$ cat src/rtl/sap1_pio_pkg.sv
`default_nettype none
// ============================================================================
// Package     : sap1_pio_pkg
// Description : Shared types and constants for the SAP1 PIO bus arbiter.
// Revision    : 1.0 - initial release
// ============================================================================
package sap1_pio_pkg;

    typedef enum logic [1:0] {
        IDLE    = 2'd0,
        ISSUE   = 2'd1,
        WAIT_RD = 2'd2
    } pio_arb_state_e;

    localparam logic        PIO_RW_READ  = 1'b1;
    localparam logic        PIO_RW_WRITE = 1'b0;
    localparam logic [31:0] PIO_ERR_DATA = 32'hDEAD_BEEF;

endpackage
`default_nettype wire

$ cat src/rtl/rr_arbiter.sv
`default_nettype none
// ============================================================================
// Module      : rr_arbiter
// Description : Combinational round-robin arbiter; search starts at ptr.
// Revision    : 1.0 - initial release
// ============================================================================
module rr_arbiter #(
    parameter  int N  = 2,
    localparam int IW = (N > 1) ? $clog2(N) : 1
) (
    input  logic [N-1:0]  req,
    input  logic [IW-1:0] ptr,
    output logic [N-1:0]  gnt,
    output logic [IW-1:0] gnt_idx
);

    logic [2*N-1:0] w_dbl;
    logic [N-1:0]   w_rot;
    logic [IW:0]    w_sum;
    logic           w_found;

    // Rotating a doubled copy puts requester (ptr+k) mod N at bit k.
    assign w_dbl = {req, req};
    assign w_rot = N'(w_dbl >> ptr);

    always_comb begin
        gnt_idx = '0;
        w_found = 1'b0;
        w_sum   = '0;
        for (int k = 0; k < N; k++) begin
            if (!w_found && w_rot[k]) begin
                w_found = 1'b1;
                w_sum   = {1'b0, ptr} + (IW+1)'(k);
                if (w_sum >= (IW+1)'(N)) begin
                    w_sum = w_sum - (IW+1)'(N);
                end
                gnt_idx = w_sum[IW-1:0];
            end
        end
        gnt = w_found ? (N'(1) << gnt_idx) : '0;
    end

endmodule
`default_nettype wire

$ cat src/rtl/pio_arbiter.sv
`default_nettype none
// ============================================================================
// Module      : pio_arbiter
// Description : Round-robin sharing of the SAP1 PIO command bus with read
//               hold, read timeout and response routing to the issuer.
// Revision    : 1.0 - initial release
// ============================================================================
module pio_arbiter
    import sap1_pio_pkg::*;
#(
    parameter int                NUM_REQ    = 2,
    parameter int                ADDR_W     = 16,
    parameter int                DATA_W     = 32,
    parameter int                RD_TIMEOUT = 16,
    parameter logic [DATA_W-1:0] ERR_DATA   = DATA_W'(PIO_ERR_DATA)
) (
    input  logic                      clk,
    input  logic                      reset,
    input  logic [NUM_REQ-1:0]        req_vld,
    input  logic [NUM_REQ*ADDR_W-1:0] req_addr,
    input  logic [NUM_REQ*DATA_W-1:0] req_data_w,
    input  logic [NUM_REQ-1:0]        req_rw,
    output logic [NUM_REQ-1:0]        req_rdy,
    output logic [NUM_REQ-1:0]        rsp_rd_vld,
    output logic                      rsp_err,
    output logic [DATA_W-1:0]         rsp_data_r,
    output logic [ADDR_W-1:0]         pio_addr,
    output logic [DATA_W-1:0]         pio_data_w,
    output logic                      pio_rw,
    output logic                      pio_cmd_vld,
    input  logic                      pio_rd_vld,
    input  logic [DATA_W-1:0]         pio_data_r
);

    localparam int IW = (NUM_REQ > 1) ? $clog2(NUM_REQ) : 1;
    localparam int CW = $clog2(RD_TIMEOUT);

    pio_arb_state_e    r_state;
    pio_arb_state_e    w_state_nxt;
    logic [IW-1:0]     r_ptr;
    logic [IW-1:0]     r_owner;
    logic [IW-1:0]     w_gnt_idx;
    logic [NUM_REQ-1:0] w_gnt;
    logic [ADDR_W-1:0] r_pio_addr;
    logic [DATA_W-1:0] r_pio_data_w;
    logic              r_pio_rw;
    logic [CW-1:0]     r_cnt;
    logic [NUM_REQ-1:0] r_rsp_vld;
    logic              r_rsp_err;
    logic [DATA_W-1:0] r_rsp_data;
    logic              w_accept;
    logic              w_rd_done;
    logic              w_timeout;
    logic [IW-1:0]     w_ptr_nxt;

    rr_arbiter #(
        .N       (NUM_REQ)
    ) u_rr_arbiter (
        .req     (req_vld),
        .ptr     (r_ptr),
        .gnt     (w_gnt),
        .gnt_idx (w_gnt_idx)
    );

    assign w_ptr_nxt = (w_gnt_idx == IW'(NUM_REQ-1)) ? '0 : w_gnt_idx + 1'b1;

    always_comb begin
        w_state_nxt = r_state;
        req_rdy     = '0;
        pio_cmd_vld = 1'b0;
        w_accept    = 1'b0;
        w_rd_done   = 1'b0;
        w_timeout   = 1'b0;
        case (r_state)
            IDLE: begin
                // A grant during reset would be silently lost, so none is offered.
                if ((|req_vld) && !reset) begin
                    req_rdy     = w_gnt;
                    w_accept    = 1'b1;
                    w_state_nxt = ISSUE;
                end
            end
            ISSUE: begin
                pio_cmd_vld = 1'b1;
                w_state_nxt = (r_pio_rw == PIO_RW_READ) ? WAIT_RD : IDLE;
            end
            WAIT_RD: begin
                if (pio_rd_vld) begin
                    w_rd_done   = 1'b1;
                    w_state_nxt = IDLE;
                end else if (r_cnt == CW'(RD_TIMEOUT-1)) begin
                    w_timeout   = 1'b1;
                    w_state_nxt = IDLE;
                end
            end
            default: w_state_nxt = IDLE;
        endcase
    end

    always_ff @(posedge clk) begin
        if (reset) begin
            r_state      <= IDLE;
            r_ptr        <= '0;
            r_owner      <= '0;
            r_pio_addr   <= '0;
            r_pio_data_w <= '0;
            r_pio_rw     <= PIO_RW_WRITE;
            r_cnt        <= '0;
            r_rsp_vld    <= '0;
            r_rsp_err    <= 1'b0;
            r_rsp_data   <= '0;
        end else begin
            r_state   <= w_state_nxt;
            r_rsp_vld <= '0;
            r_rsp_err <= 1'b0;
            if (w_accept) begin
                r_pio_addr   <= req_addr[int'(w_gnt_idx)*ADDR_W +: ADDR_W];
                r_pio_data_w <= req_data_w[int'(w_gnt_idx)*DATA_W +: DATA_W];
                r_pio_rw     <= req_rw[w_gnt_idx];
                r_owner      <= w_gnt_idx;
                r_ptr        <= w_ptr_nxt;
            end
            if (r_state == ISSUE) begin
                r_cnt <= '0;
            end else if (r_state == WAIT_RD) begin
                r_cnt <= r_cnt + 1'b1;
            end
            // Real data takes priority over a timeout landing in the same cycle.
            if (w_rd_done) begin
                r_rsp_vld  <= NUM_REQ'(1) << r_owner;
                r_rsp_data <= pio_data_r;
            end else if (w_timeout) begin
                r_rsp_vld  <= NUM_REQ'(1) << r_owner;
                r_rsp_err  <= 1'b1;
                r_rsp_data <= ERR_DATA;
            end
        end
    end

    assign rsp_rd_vld = r_rsp_vld;
    assign rsp_err    = r_rsp_err;
    assign rsp_data_r = r_rsp_data;
    assign pio_addr   = r_pio_addr;
    assign pio_data_w = r_pio_data_w;
    assign pio_rw     = r_pio_rw;

endmodule
`default_nettype wire

$ cat config.mk
export PLATFORM = ihp-sg13g2
export DESIGN_NAME = pio_arbiter
export DESIGN_NICKNAME = d
export VERILOG_FILES = /design/src/rtl/sap1_pio_pkg.sv /design/src/rtl/rr_arbiter.sv /design/src/rtl/pio_arbiter.sv
export SDC_FILE = /design/constraint.sdc
export NUM_CORES = 1
export LEC_CHECK = 0
export BUFFER_PORTS_ARGS = -buffer_cell sg13g2_buf_2
export CORE_ASPECT_RATIO = 1.2
export CORE_MARGIN = 24
export CORE_UTILIZATION = 50
export CTS_CLUSTER_DIAMETER = 40
export CTS_CLUSTER_SIZE = 8
export DETAILED_ROUTE_END_ITERATION = 16
export HOLD_SLACK_MARGIN = 0.1
export MAX_ROUTING_LAYER = Metal4
export PLACE_DENSITY = 0.89
export SLEW_MARGIN = 10
export SYNTH_ARGS = -nofsm -noshare
export SYNTH_HDL_FRONTEND = slang
export SYNTH_HIERARCHICAL = 1
export SYNTH_SLANG_ARGS = --single-unit
$ cat constraint.sdc
create_clock -name clk -period 1.3 [get_ports clk]
set_input_delay 0.195 -clock clk [delete_from_list [all_inputs] [get_ports clk]]
set_output_delay 0.195 -clock clk [all_outputs]
set_load 0.02 [all_outputs]
==> impl_metrics.env, run 1 <==
export IMPL_status="finished with violations"
export IMPL_violations="max-fanout violations"
export IMPL_antennaDiodeCount=0
export IMPL_grt_total_usage=0.1426
export IMPL_grt_overflow=0
export IMPL_critPathKind="reg2out"
export IMPL_die_x_microns=169.9
export IMPL_cts_tree="built"
export IMPL_min_from="pio_data_r[18]"
export IMPL_grt_max_degree=17
export IMPL_dp_cells=852
export IMPL_worstPathRequired_ns=1.11
export IMPL_clk_pin_slew_ns=0.03
export IMPL_htreeDepth=4
export IMPL_post_synth_cell_area_avg_sq_um=17.26
export IMPL_ys_seq_area_frac=0.5059
export IMPL_core_sq_um=17440
export IMPL_routed_via_density=5.482
export IMPL_leakagePower_nw=393.2
export IMPL_rows=38
export IMPL_clkLatencyLatePin_ns=0.29
export IMPL_p_per_area_nw_per_um2=616.2
export IMPL_ys_ff_latch=92
export IMPL_drive_gt1_frac=0.2886
export IMPL_dieArea_sq_um=32990
export IMPL_setup_viol=0
export IMPL_fmax_mhz=806.1
export IMPL_grt_first_pass_wirelength_microns=37380
export IMPL_drcViolationCount=0
export IMPL_irDropWorstVdd_mv=8.758
export IMPL_synthMuxAreaShare=0.1181
export IMPL_fin_nets=1034
export IMPL_register_area_sq_um=4511
export IMPL_drt_pass1_iter_count=4
export IMPL_drt_total_wl_microns=25470
export IMPL_io_buffers=221
export IMPL_pre_cts_slack_ns=0.08137
export IMPL_post_synth_inst_count=516
export IMPL_synth_comb_area_leader="simple AND/OR/NAND/NOR gates"
export IMPL_die_y_microns=194.2
export IMPL_worst_slew_pin_slew_ns=0.2212
export IMPL_critPathLaunchType="register"
export IMPL_synthXorXnorAreaFrac=0.001629
export IMPL_start_util=0.5107
export IMPL_dpl_hpwl_microns=18850
export IMPL_first_iter_violations=268
export IMPL_grt_pass1_vias=5049
export IMPL_final_cells=901
export IMPL_drv_fanout=1
export IMPL_synth_largest_area_cell="dfrbpq_1"
export IMPL_clockBufferDepth=2
export IMPL_synth_compound_area_frac=0.1108
export IMPL_r2r_start="r_ptr"
export IMPL_routedWlPerCell_microns=28.27
export IMPL_end_kind="output port"
export IMPL_synth_area_sq_um=8909
export IMPL_cts_made_buffers=17
export IMPL_relSlewSlack=0.9118
export IMPL_root_buffer="buf_8"
export IMPL_vias=4939
export IMPL_yosys_area_top_type_share=0.5059
export IMPL_fin_crit_sh=0.9543
export IMPL_crit_arrival_ns=1.05
export IMPL_setup_ws_ns=0.05947
export IMPL_fin_worst_skew_ns=0.005250
export IMPL_multi_input_area_sq_um=3496
export IMPL_clock_sink_count=92
export IMPL_ant_nets=0
export IMPL_ios=222
export IMPL_yosys_warnings=4
export IMPL_yosys_top_cells_area="dfrbpq_1 (51%), mux2_1 (12%), nor3_1 (10%), a21oi_1 (6.5%), a221oi_1 (3.9%)"
export IMPL_maxCapViolCount=0
export IMPL_synth_simple_area_share=0.1607
export IMPL_syn2layout_area_growth_pct=44.28
export IMPL_crit_start="r_ptr"
export IMPL_n_tap_cell=0
export IMPL_place_congestion=0.7560
export IMPL_hold_viol_final=0
export IMPL_finalCriticalPeriod_ns=1.241
export IMPL_fillers=734
export IMPL_tns_ns=0
export IMPL_slew_violations=0
export IMPL_hold_path_class="in2reg"
export IMPL_grt_antenna_before_repair=0
export IMPL_yosys_cell_types_count=27
export IMPL_crit_fanout=7
critical path, cell delays in order, from the launching register on:
cell and delay, ns:
dfrbpq_2 0.20, nand2b_1 0.07, and2_2 0.11, buf_8 0.08
buf_4 0.10, and2_1 0.09, buf_2 0.11
worst paths after layout:
| kind | cells after the start | slack, ns | to |
|---|---|---|---|
| hold / removal | 3 | 0.13 | rsp_data_r[18] |
| hold reg to reg | 1 | 0.27 | rsp_rd_vld[0] |
| setup / recovery | 6 | 0.06 | req_rdy[1] |
| setup reg to reg | 8 | 0.07 | pio_addr[8] |
synthesized netlist by cell type (all sizes together):
master,number
a21oi,64
a221oi,24
a22oi,2
and2,7
and4,1
buf,56
dfrbpq,92
inv,59
mux2,58
nand2,11
nand2b,3
nand3,3
nand3b,11
nand4,3
nor2,6
nor2b,6
nor3,101
nor4,1
o21ai,4
or2,2
tiehi,1
xnor2,1
layer usage:
layer | GRT usage | share of wire | vias up | wire, microns
Metal1 | - | - | 2545 | -
Metal2 | 0.2701 | 0.54 | 2252 | 13680
Metal3 | 0.1530 | 0.43 | 142 | 10850
Metal4 | 0.001530 | 0.037 | 0 | 942
Metal5 | - | 0 | - | 0
area by class of cell:
| type | instances | share of cell area |
|---|---|---|
| clock inverter | 4 | 0.001694 |
| clock buffer | 17 | 0.05830 |
| tie | 92 | 0.05195 |
| multi-input combinational | 308 | 0.2720 |
| inverter | 59 | 0.02499 |
| timing repair buffer | 329 | 0.2401 |
| sequential | 92 | 0.3509 |
metrics by stage:
step	cell area, sq um	power [mW]	hold slack, ns	utilization
3_5_place_dp	11640	5.159	0.2793	0.6673
4_1_cts	12810	7.922	0.1158	0.7342
2_1_floorplan	9569	4.729	0.2508	-
6_report	12850	7.920	0.1310	0.7368
5_1_grt	12850	8.161	0.1154	0.7368
3_3_place_gp	11630	5.136	0.2807	0.6668
placed cells by master, fill, tap and decap left out, types with 4 or more instances in the layout:
master,Yosys,layout
o21ai_1,4,4
mux2_1,58,58
nor2_1,6,6
and2_1,7,6
buf_8,3,4
a221oi_1,24,24
dlygate4sd3_1,0,23
inv_1,59,63
nor2b_1,5,5
a21oi_1,64,64
buf_1,29,69
dfrbpq_1,92,90
buf_16,2,16
tiehi,1,92
nand2_1,11,11
nand3b_1,11,11
buf_2,19,231
nor3_1,101,100
flip-flops by register name (all words and copies together) (netlist names):
register	count
rsp_err	1
pio_data_w	32
rsp_rd_vld	2
r_cnt	4
r_ptr	1
rsp_data_r	32
r_state	2
pio_rw	1
r_owner	1
pio_addr	16
what timing repair did:
action / in CTS / in global routing
hold endpoints to repair: 23 / 0
setup endpoints to repair: 2 / 4
pin swaps: 2 / 4
gates resized for setup: 5 / 2
hold buffers: 23 / 0
setup buffers: 1 / 4
logic make-up (layout without fill, tap and decap cells):
family	Yosys count	in the layout
buf+inv	115	409
xor+xnor	1	1
flops	92	92
other cells	1	92
compound gates	94	94
simple gates	155	155
mux	58	58
power by group:
group	internal (mW)	total, mW	switching [mW]
Combinational	0.509	1.07	0.557
Clock	1.85	2.72	0.867
Sequential	4.07	4.14	0.0677
No activity file was read; power rests on OpenSTA's default activity.
==> run 2, diff against run 1 <==
--- a/config.mk
+++ b/config.mk
@@ -7,7 +7,9 @@
 export LEC_CHECK = 0
 export BUFFER_PORTS_ARGS = -buffer_cell sg13g2_buf_2
+export CELL_PAD_IN_SITES_DETAIL_PLACEMENT = 0
+export CELL_PAD_IN_SITES_GLOBAL_PLACEMENT = 1
 export CORE_ASPECT_RATIO = 1.2
 export CORE_MARGIN = 24
-export CORE_UTILIZATION = 50
+export CORE_UTILIZATION = 38
 export CTS_CLUSTER_DIAMETER = 40
 export CTS_CLUSTER_SIZE = 8
@@ -15,5 +17,5 @@
 export HOLD_SLACK_MARGIN = 0.1
 export MAX_ROUTING_LAYER = Metal4
-export PLACE_DENSITY = 0.89
+export PLACE_DENSITY = 0.88
 export SLEW_MARGIN = 10
 export SYNTH_ARGS = -nofsm -noshare
==> constraint.sdc (replaced) <==
create_clock -name clk -period 1.3 [get_ports clk]
set_input_delay 0.13 -clock clk [delete_from_list [all_inputs] [get_ports clk]]
set_output_delay 0.13 -clock clk [all_outputs]
set_load 0.02 [all_outputs]
==> run 2 against run 1 <==
Net effect:
- total power about the same
- final cell count increased by 1.2%
- sequential share of layout area fell by 0.49 points
- the flow still finishes with violations (max-fanout violations)
- critical path type unchanged
- maximum frequency is 5.5% higher
==> impl_metrics.env, run 2 (same netlist as run 1, synthesis figures left out) <==
export IMPL_status="finished with violations"
export IMPL_violations="max-fanout violations"
export IMPL_drcViolationCount=0
export IMPL_crit_fanout=7
export IMPL_clkLatencyLatePin_ns=0.29
export IMPL_path_cells="buf_2 -> buf_1 -> nor2b_1 -> buf_2"
export IMPL_rrSetupSlack_ns=0.13
export IMPL_fin_crit_sh=0.9045
export IMPL_root_buffer="buf_8"
export IMPL_cts_setup_buffers=0
export IMPL_timing_rr_end="rsp_data_r[9]"
export IMPL_rr_worst_depth=4
export IMPL_crit_start="r_state[0]"
export IMPL_min_from="pio_data_r[20]"
export IMPL_layout_common_cells="buf_2 (239), nor3_1 (101), dfrbpq_1 (92), tiehi (92), buf_1 (65)"
export IMPL_fin_nets=1045
export IMPL_rows=43
export IMPL_grt_total_usage=0.1091
export IMPL_grt_max_degree=17
export IMPL_grt_overflow=0
export IMPL_wl_metal3_microns=11190
export IMPL_placed_area_sq_um=11760
export IMPL_whs_endpoint="rsp_data_r[20]"
export IMPL_dieArea_sq_um=40510
export IMPL_n_tap_cell=0
export IMPL_routedWlPerCell_microns=26.12
export IMPL_setup_viol=0
export IMPL_grt_antenna_before_repair=0
export IMPL_die_y_microns=215.7
export IMPL_grt_pass1_vias=5068
export IMPL_drv_fanout=1
export IMPL_critPathLaunchType="register"
export IMPL_ant_nets=0
export IMPL_leakagePower_nw=694.9
export IMPL_clk_pin_slew_ns=0.03
export IMPL_tns_ns=0
export IMPL_first_iter_violations=157
export IMPL_cts_made_buffers=17
export IMPL_cp_slowest_cell="dfrbpq_1"
export IMPL_io_buffers=221
export IMPL_fin_worst_skew_ns=0.003830
export IMPL_dpl_hpwl_microns=19140
export IMPL_end_kind="output port"
export IMPL_ios=222
export IMPL_r2r_start="r_state[1]"
export IMPL_wl_metal2_microns=12400
export IMPL_antennaDiodeCount=0
export IMPL_worstPathRequired_ns=1.17
export IMPL_drt_total_wl_microns=23820
export IMPL_htreeDepth=4
export IMPL_maxCapViolCount=0
export IMPL_cts_tree="built"
export IMPL_hold_path_class="in2reg"
export IMPL_slew_violations=0
export IMPL_crit_arrival_ns=1.05
export IMPL_final_common_cell="buf_2"
export IMPL_finalCriticalPeriod_ns=1.176
export IMPL_drive_gt1_frac=0.2895
export IMPL_place_congestion=0.7555
export IMPL_grt_first_pass_wirelength_microns=35580
export IMPL_drt_pass1_iter_count=4
export IMPL_syn2layout_area_growth_pct=46.21
export IMPL_rsz0062_at_grt="no"
export IMPL_fmax_mhz=850.4
export IMPL_worst_slew_pin_slew_ns=0.3193
export IMPL_hold_viol_final=0
export IMPL_routed_via_density=5.103
export IMPL_stdcell_area_sq_um=13030
export IMPL_irDropWorstVdd_mv=13.77
export IMPL_clock_sink_count=92
export IMPL_relSlewSlack=0.8727
export IMPL_dr_wl_metal4_microns=228
export IMPL_crit_top_cell="buf_2"
export IMPL_critPathKind="reg2out"
export IMPL_core_sq_um=22700
export IMPL_clockBufferDepth=2
export IMPL_die_x_microns=187.8
export IMPL_p_per_area_nw_per_um2=608.3
export IMPL_fin_util=0.5737
export IMPL_vias=4654
export IMPL_worst_path_largest_cell_delay_ns=0.21
export IMPL_worstHoldPathCells=4
export IMPL_start_util=0.3924
## run 2: cell types whose count changed in the layout (fill, tap and decap cells not counted), sizes merged
cell | previous run | this run
buf | 323 | 327
dlygate4sd3 | 23 | 30
## run 2: what timing repair did
item | in CTS | in global routing
hold endpoints to repair | 32 | 0
endpoints found under the setup margin | 0 | 15
hold buffers | 30 | 0
gates resized for setup | 0 | 2
## run 2: final cells by class
class	count	area, sq um
Fill cell	1222	9678
Sequential cell	92	4507
Clock buffer	17	749.3
Timing Repair Buffer	340	3271
Inverter	59	321.1
Clock inverter	4	21.77
Multi-Input combinational cell	308	3487
Tie cell	92	667.7
## run 2: worst max-delay path, delay by kind of cell (launching register included)
| family | cells | cell delay [ns] |
|---|---|---|
| buffers and inverters | 3 | 0.39 |
| AND/OR/NAND/NOR | 1 | 0.16 |
| flip-flops | 1 | 0.21 |
## run 2: power breakdown
part / switching, mW / total [mW] / internal, mW
clock: 0.866 / 2.71 / 1.85
sequential: 0.0663 / 4.13 / 4.07
combinational: 0.546 / 1.08 / 0.529
## run 2: through the flow
step                      std cells  hold WS, ns  total power, mW  setup slack [ns]
after floorplan                 607       0.2451            4.729            0.3091
after global placement          859       0.2805            5.166            0.1280
after detailed placement        861       0.2850            5.178           0.09130
after CTS                       912       0.1015            7.975           0.06198
after global routing            912       0.1076            8.193          0.006818
final                           912       0.1176            7.924            0.1241
## run 2: how the worst max path moves through the flow
stage / slack, ns / cells after the start / to
floorplan: 0.31 / 7 / pio_addr[15]
global placement: 0.13 / 7 / pio_data_w[6]
detailed placement: 0.09 / 4 / rsp_data_r[9]
finish: 0.12 / 4 / pio_cmd_vld
CTS: 0.06 / 4 / pio_cmd_vld
global route: 0.007 / 4 / req_rdy[0]
## run 2: routing by layer
metal	track usage	vias to the layer above	share of wire
Metal2	0.1895	2043	0.52
Metal5	-	-	0
Metal4	0	0	0.0096
Metal1	-	2566	-
Metal3	0.1305	45	0.47
==> run 3, diff against run 2 <==
Settings changed: CTS_BUF_LIST set to sg13g2_buf_16, CTS_CLUSTER_DIAMETER 40 to 30.
==> run 3 against run 2 <==
Net effect:
- worst hold slack gained 0.0085 ns
- critical path type is now reg2reg
- core utilization down 0.34 points
- sequential power about the same
- highest routed layer unchanged
- die area stayed put
- clock power grew 2%
- sequential cell count is the same
- the flow still finishes with violations (max-fanout violations)
==> impl_metrics.env, run 3 (same netlist as run 1, synthesis figures left out) <==
export IMPL_p_seq_frac=0.520
export IMPL_drt_total_wl_microns=23610
export IMPL_hold_path_class="in2reg"
export IMPL_crit_arrival_ns=1.26
export IMPL_routedWlPerCell_microns=26.06
export IMPL_register_area_sq_um=4507
export IMPL_leakagePower_nw=697.8
export IMPL_setup_viol=0
export IMPL_final_common_cell="buf_2"
export IMPL_drcViolationCount=0
export IMPL_fmax_mhz=856.7
export IMPL_hold_viol_final=0
export IMPL_core_sq_um=22700
export IMPL_clkLatencyLatePin_ns=0.21
export IMPL_status="finished with violations"
export IMPL_relSlewSlack=0.8739
export IMPL_fin_crit_sh=0.8979
export IMPL_crit_start="r_state[1]"
export IMPL_p_per_area_nw_per_um2=615.1
export IMPL_r2r_start="r_state[1]"
export IMPL_slew_violations=0
export IMPL_crit_fanout=8
export IMPL_maxCapViolCount=0
export IMPL_grt_max_degree=17
export IMPL_antennaDiodeCount=0
export IMPL_fin_nets=1039
export IMPL_cts_made_buffers=17
export IMPL_dieArea_sq_um=40510
export IMPL_min_from="pio_data_r[9]"
export IMPL_violations="max-fanout violations"
export IMPL_cts_tree="built"
export IMPL_die_x_microns=187.8
export IMPL_p_total_mw=7.964
export IMPL_multi_input_area_sq_um=3487
export IMPL_io_buffers=221
export IMPL_first_iter_violations=152
export IMPL_layout_common_cells="buf_2 (238), nor3_1 (101), dfrbpq_1 (92), tiehi (92), buf_1 (66)"
export IMPL_ant_nets=0
export IMPL_power_share_clock=0.347
export IMPL_grt_total_usage=0.1081
export IMPL_p_sw_mw=1.479
export IMPL_switching_share=0.1857
export IMPL_worstPathRequired_ns=1.39
export IMPL_dpl_hpwl_microns=19140
export IMPL_place_congestion=0.7555
export IMPL_clk_pin_slew_ns=0.02
export IMPL_htreeDepth=4
export IMPL_rows=43
export IMPL_finalCriticalPeriod_ns=1.167
export IMPL_ios=222
export IMPL_worst_slew_pin_slew_ns=0.3162
export IMPL_fin_worst_skew_ns=0.003295
export IMPL_grt_pass1_vias=5090
export IMPL_drv_fanout=1
export IMPL_grt_antenna_before_repair=0
export IMPL_syn2layout_area_growth_pct=45.34
export IMPL_end_kind="register"
export IMPL_clock_sink_count=92
export IMPL_irDropWorstVdd_mv=13.83
export IMPL_root_buffer="buf_16"
export IMPL_intPower_mw=6.484
export IMPL_tns_ns=0
export IMPL_routed_via_density=5.113
export IMPL_critPathKind="reg2reg"
export IMPL_clockBufferDepth=2
export IMPL_grt_overflow=0
export IMPL_drive_gt1_frac=0.2903
export IMPL_drt_pass1_iter_count=4
export IMPL_fillers=1231
export IMPL_start_util=0.3924
export IMPL_n_tap_cell=0
export IMPL_combPwrFrac=0.134
export IMPL_die_y_microns=215.7
export IMPL_rsz0062_at_grt="no"
export IMPL_grt_first_pass_wirelength_microns=35350
export IMPL_critPathLaunchType="register"
export IMPL_vias=4632
==> run 3: changes by cell type in the layout (fill, tap and decap cells not counted) <==
cell / before / now
buf_1: 65 / 66
buf_16: 16 / 17
buf_2: 239 / 238
buf_8: 7 / 6
dlygate4sd3_1: 30 / 24
==> run 3: worst paths after layout <==
path                    to  slack, ns  cells after the start
max           pio_addr[15]       0.13                      6
min          rsp_data_r[9]       0.13                      3
max reg2reg   pio_addr[15]       0.13                      6
min reg2reg  rsp_rd_vld[0]       0.29                      1
==> run 3: cell type report <==
cell class	instances	area share
clock buffers	17	0.05956
clock inverters	4	0.001682
inverters	59	0.02480
multi-input cells	308	0.2693
flip-flops and latches	92	0.3481
tie cells	92	0.05157
repair buffers	334	0.2450
==> run 3: per-layer routing <==
layer | track usage | wire length (microns)
Metal5 | - | 0
Metal2 | 0.1859 | 12200
Metal3 | 0.1308 | 11260
Metal4 | 0 | 142
==> run 3: through the flow <==
stage               hold slack [ns]  utilization  setup slack (ns)  area, sq um  instances
global route                 0.1190       0.5703           0.01953        12950        906
floorplan                    0.2451            -            0.3091         9569        607
detailed placement           0.2850       0.5180           0.09130        11760        861
global placement             0.2805       0.5174            0.1280        11750        859
finish                       0.1261       0.5703            0.1327        12950        906
CTS                          0.1223       0.5702           0.06768        12950        906
==> run 3: critical path, cell delays in order (launching register included) <==
cell      delay (ns)
dfrbpq_1        0.22
or2_1           0.14
buf_2           0.09
buf_1           0.17
buf_1           0.18
nor3_1          0.18
nor3_1          0.06
==> run 3: power groups by stage <==
stage                     sequential, mW  combinational, mW  clock (mW)
after floorplan                     4.25              0.475           0
after global placement              4.16               1.01           0
after detailed placement            4.17               1.01           0
after CTS                           4.14               1.06        2.81
after global routing                4.15               1.16        2.91
final                               4.14               1.06        2.76
==> run 3: repair_timing <==
action	CTS	global route
setup buffers	0	0
setup endpoints to repair	0	9
resized for setup	0	1
hold buffers	24	0
endpoints found under the hold margin	24	0
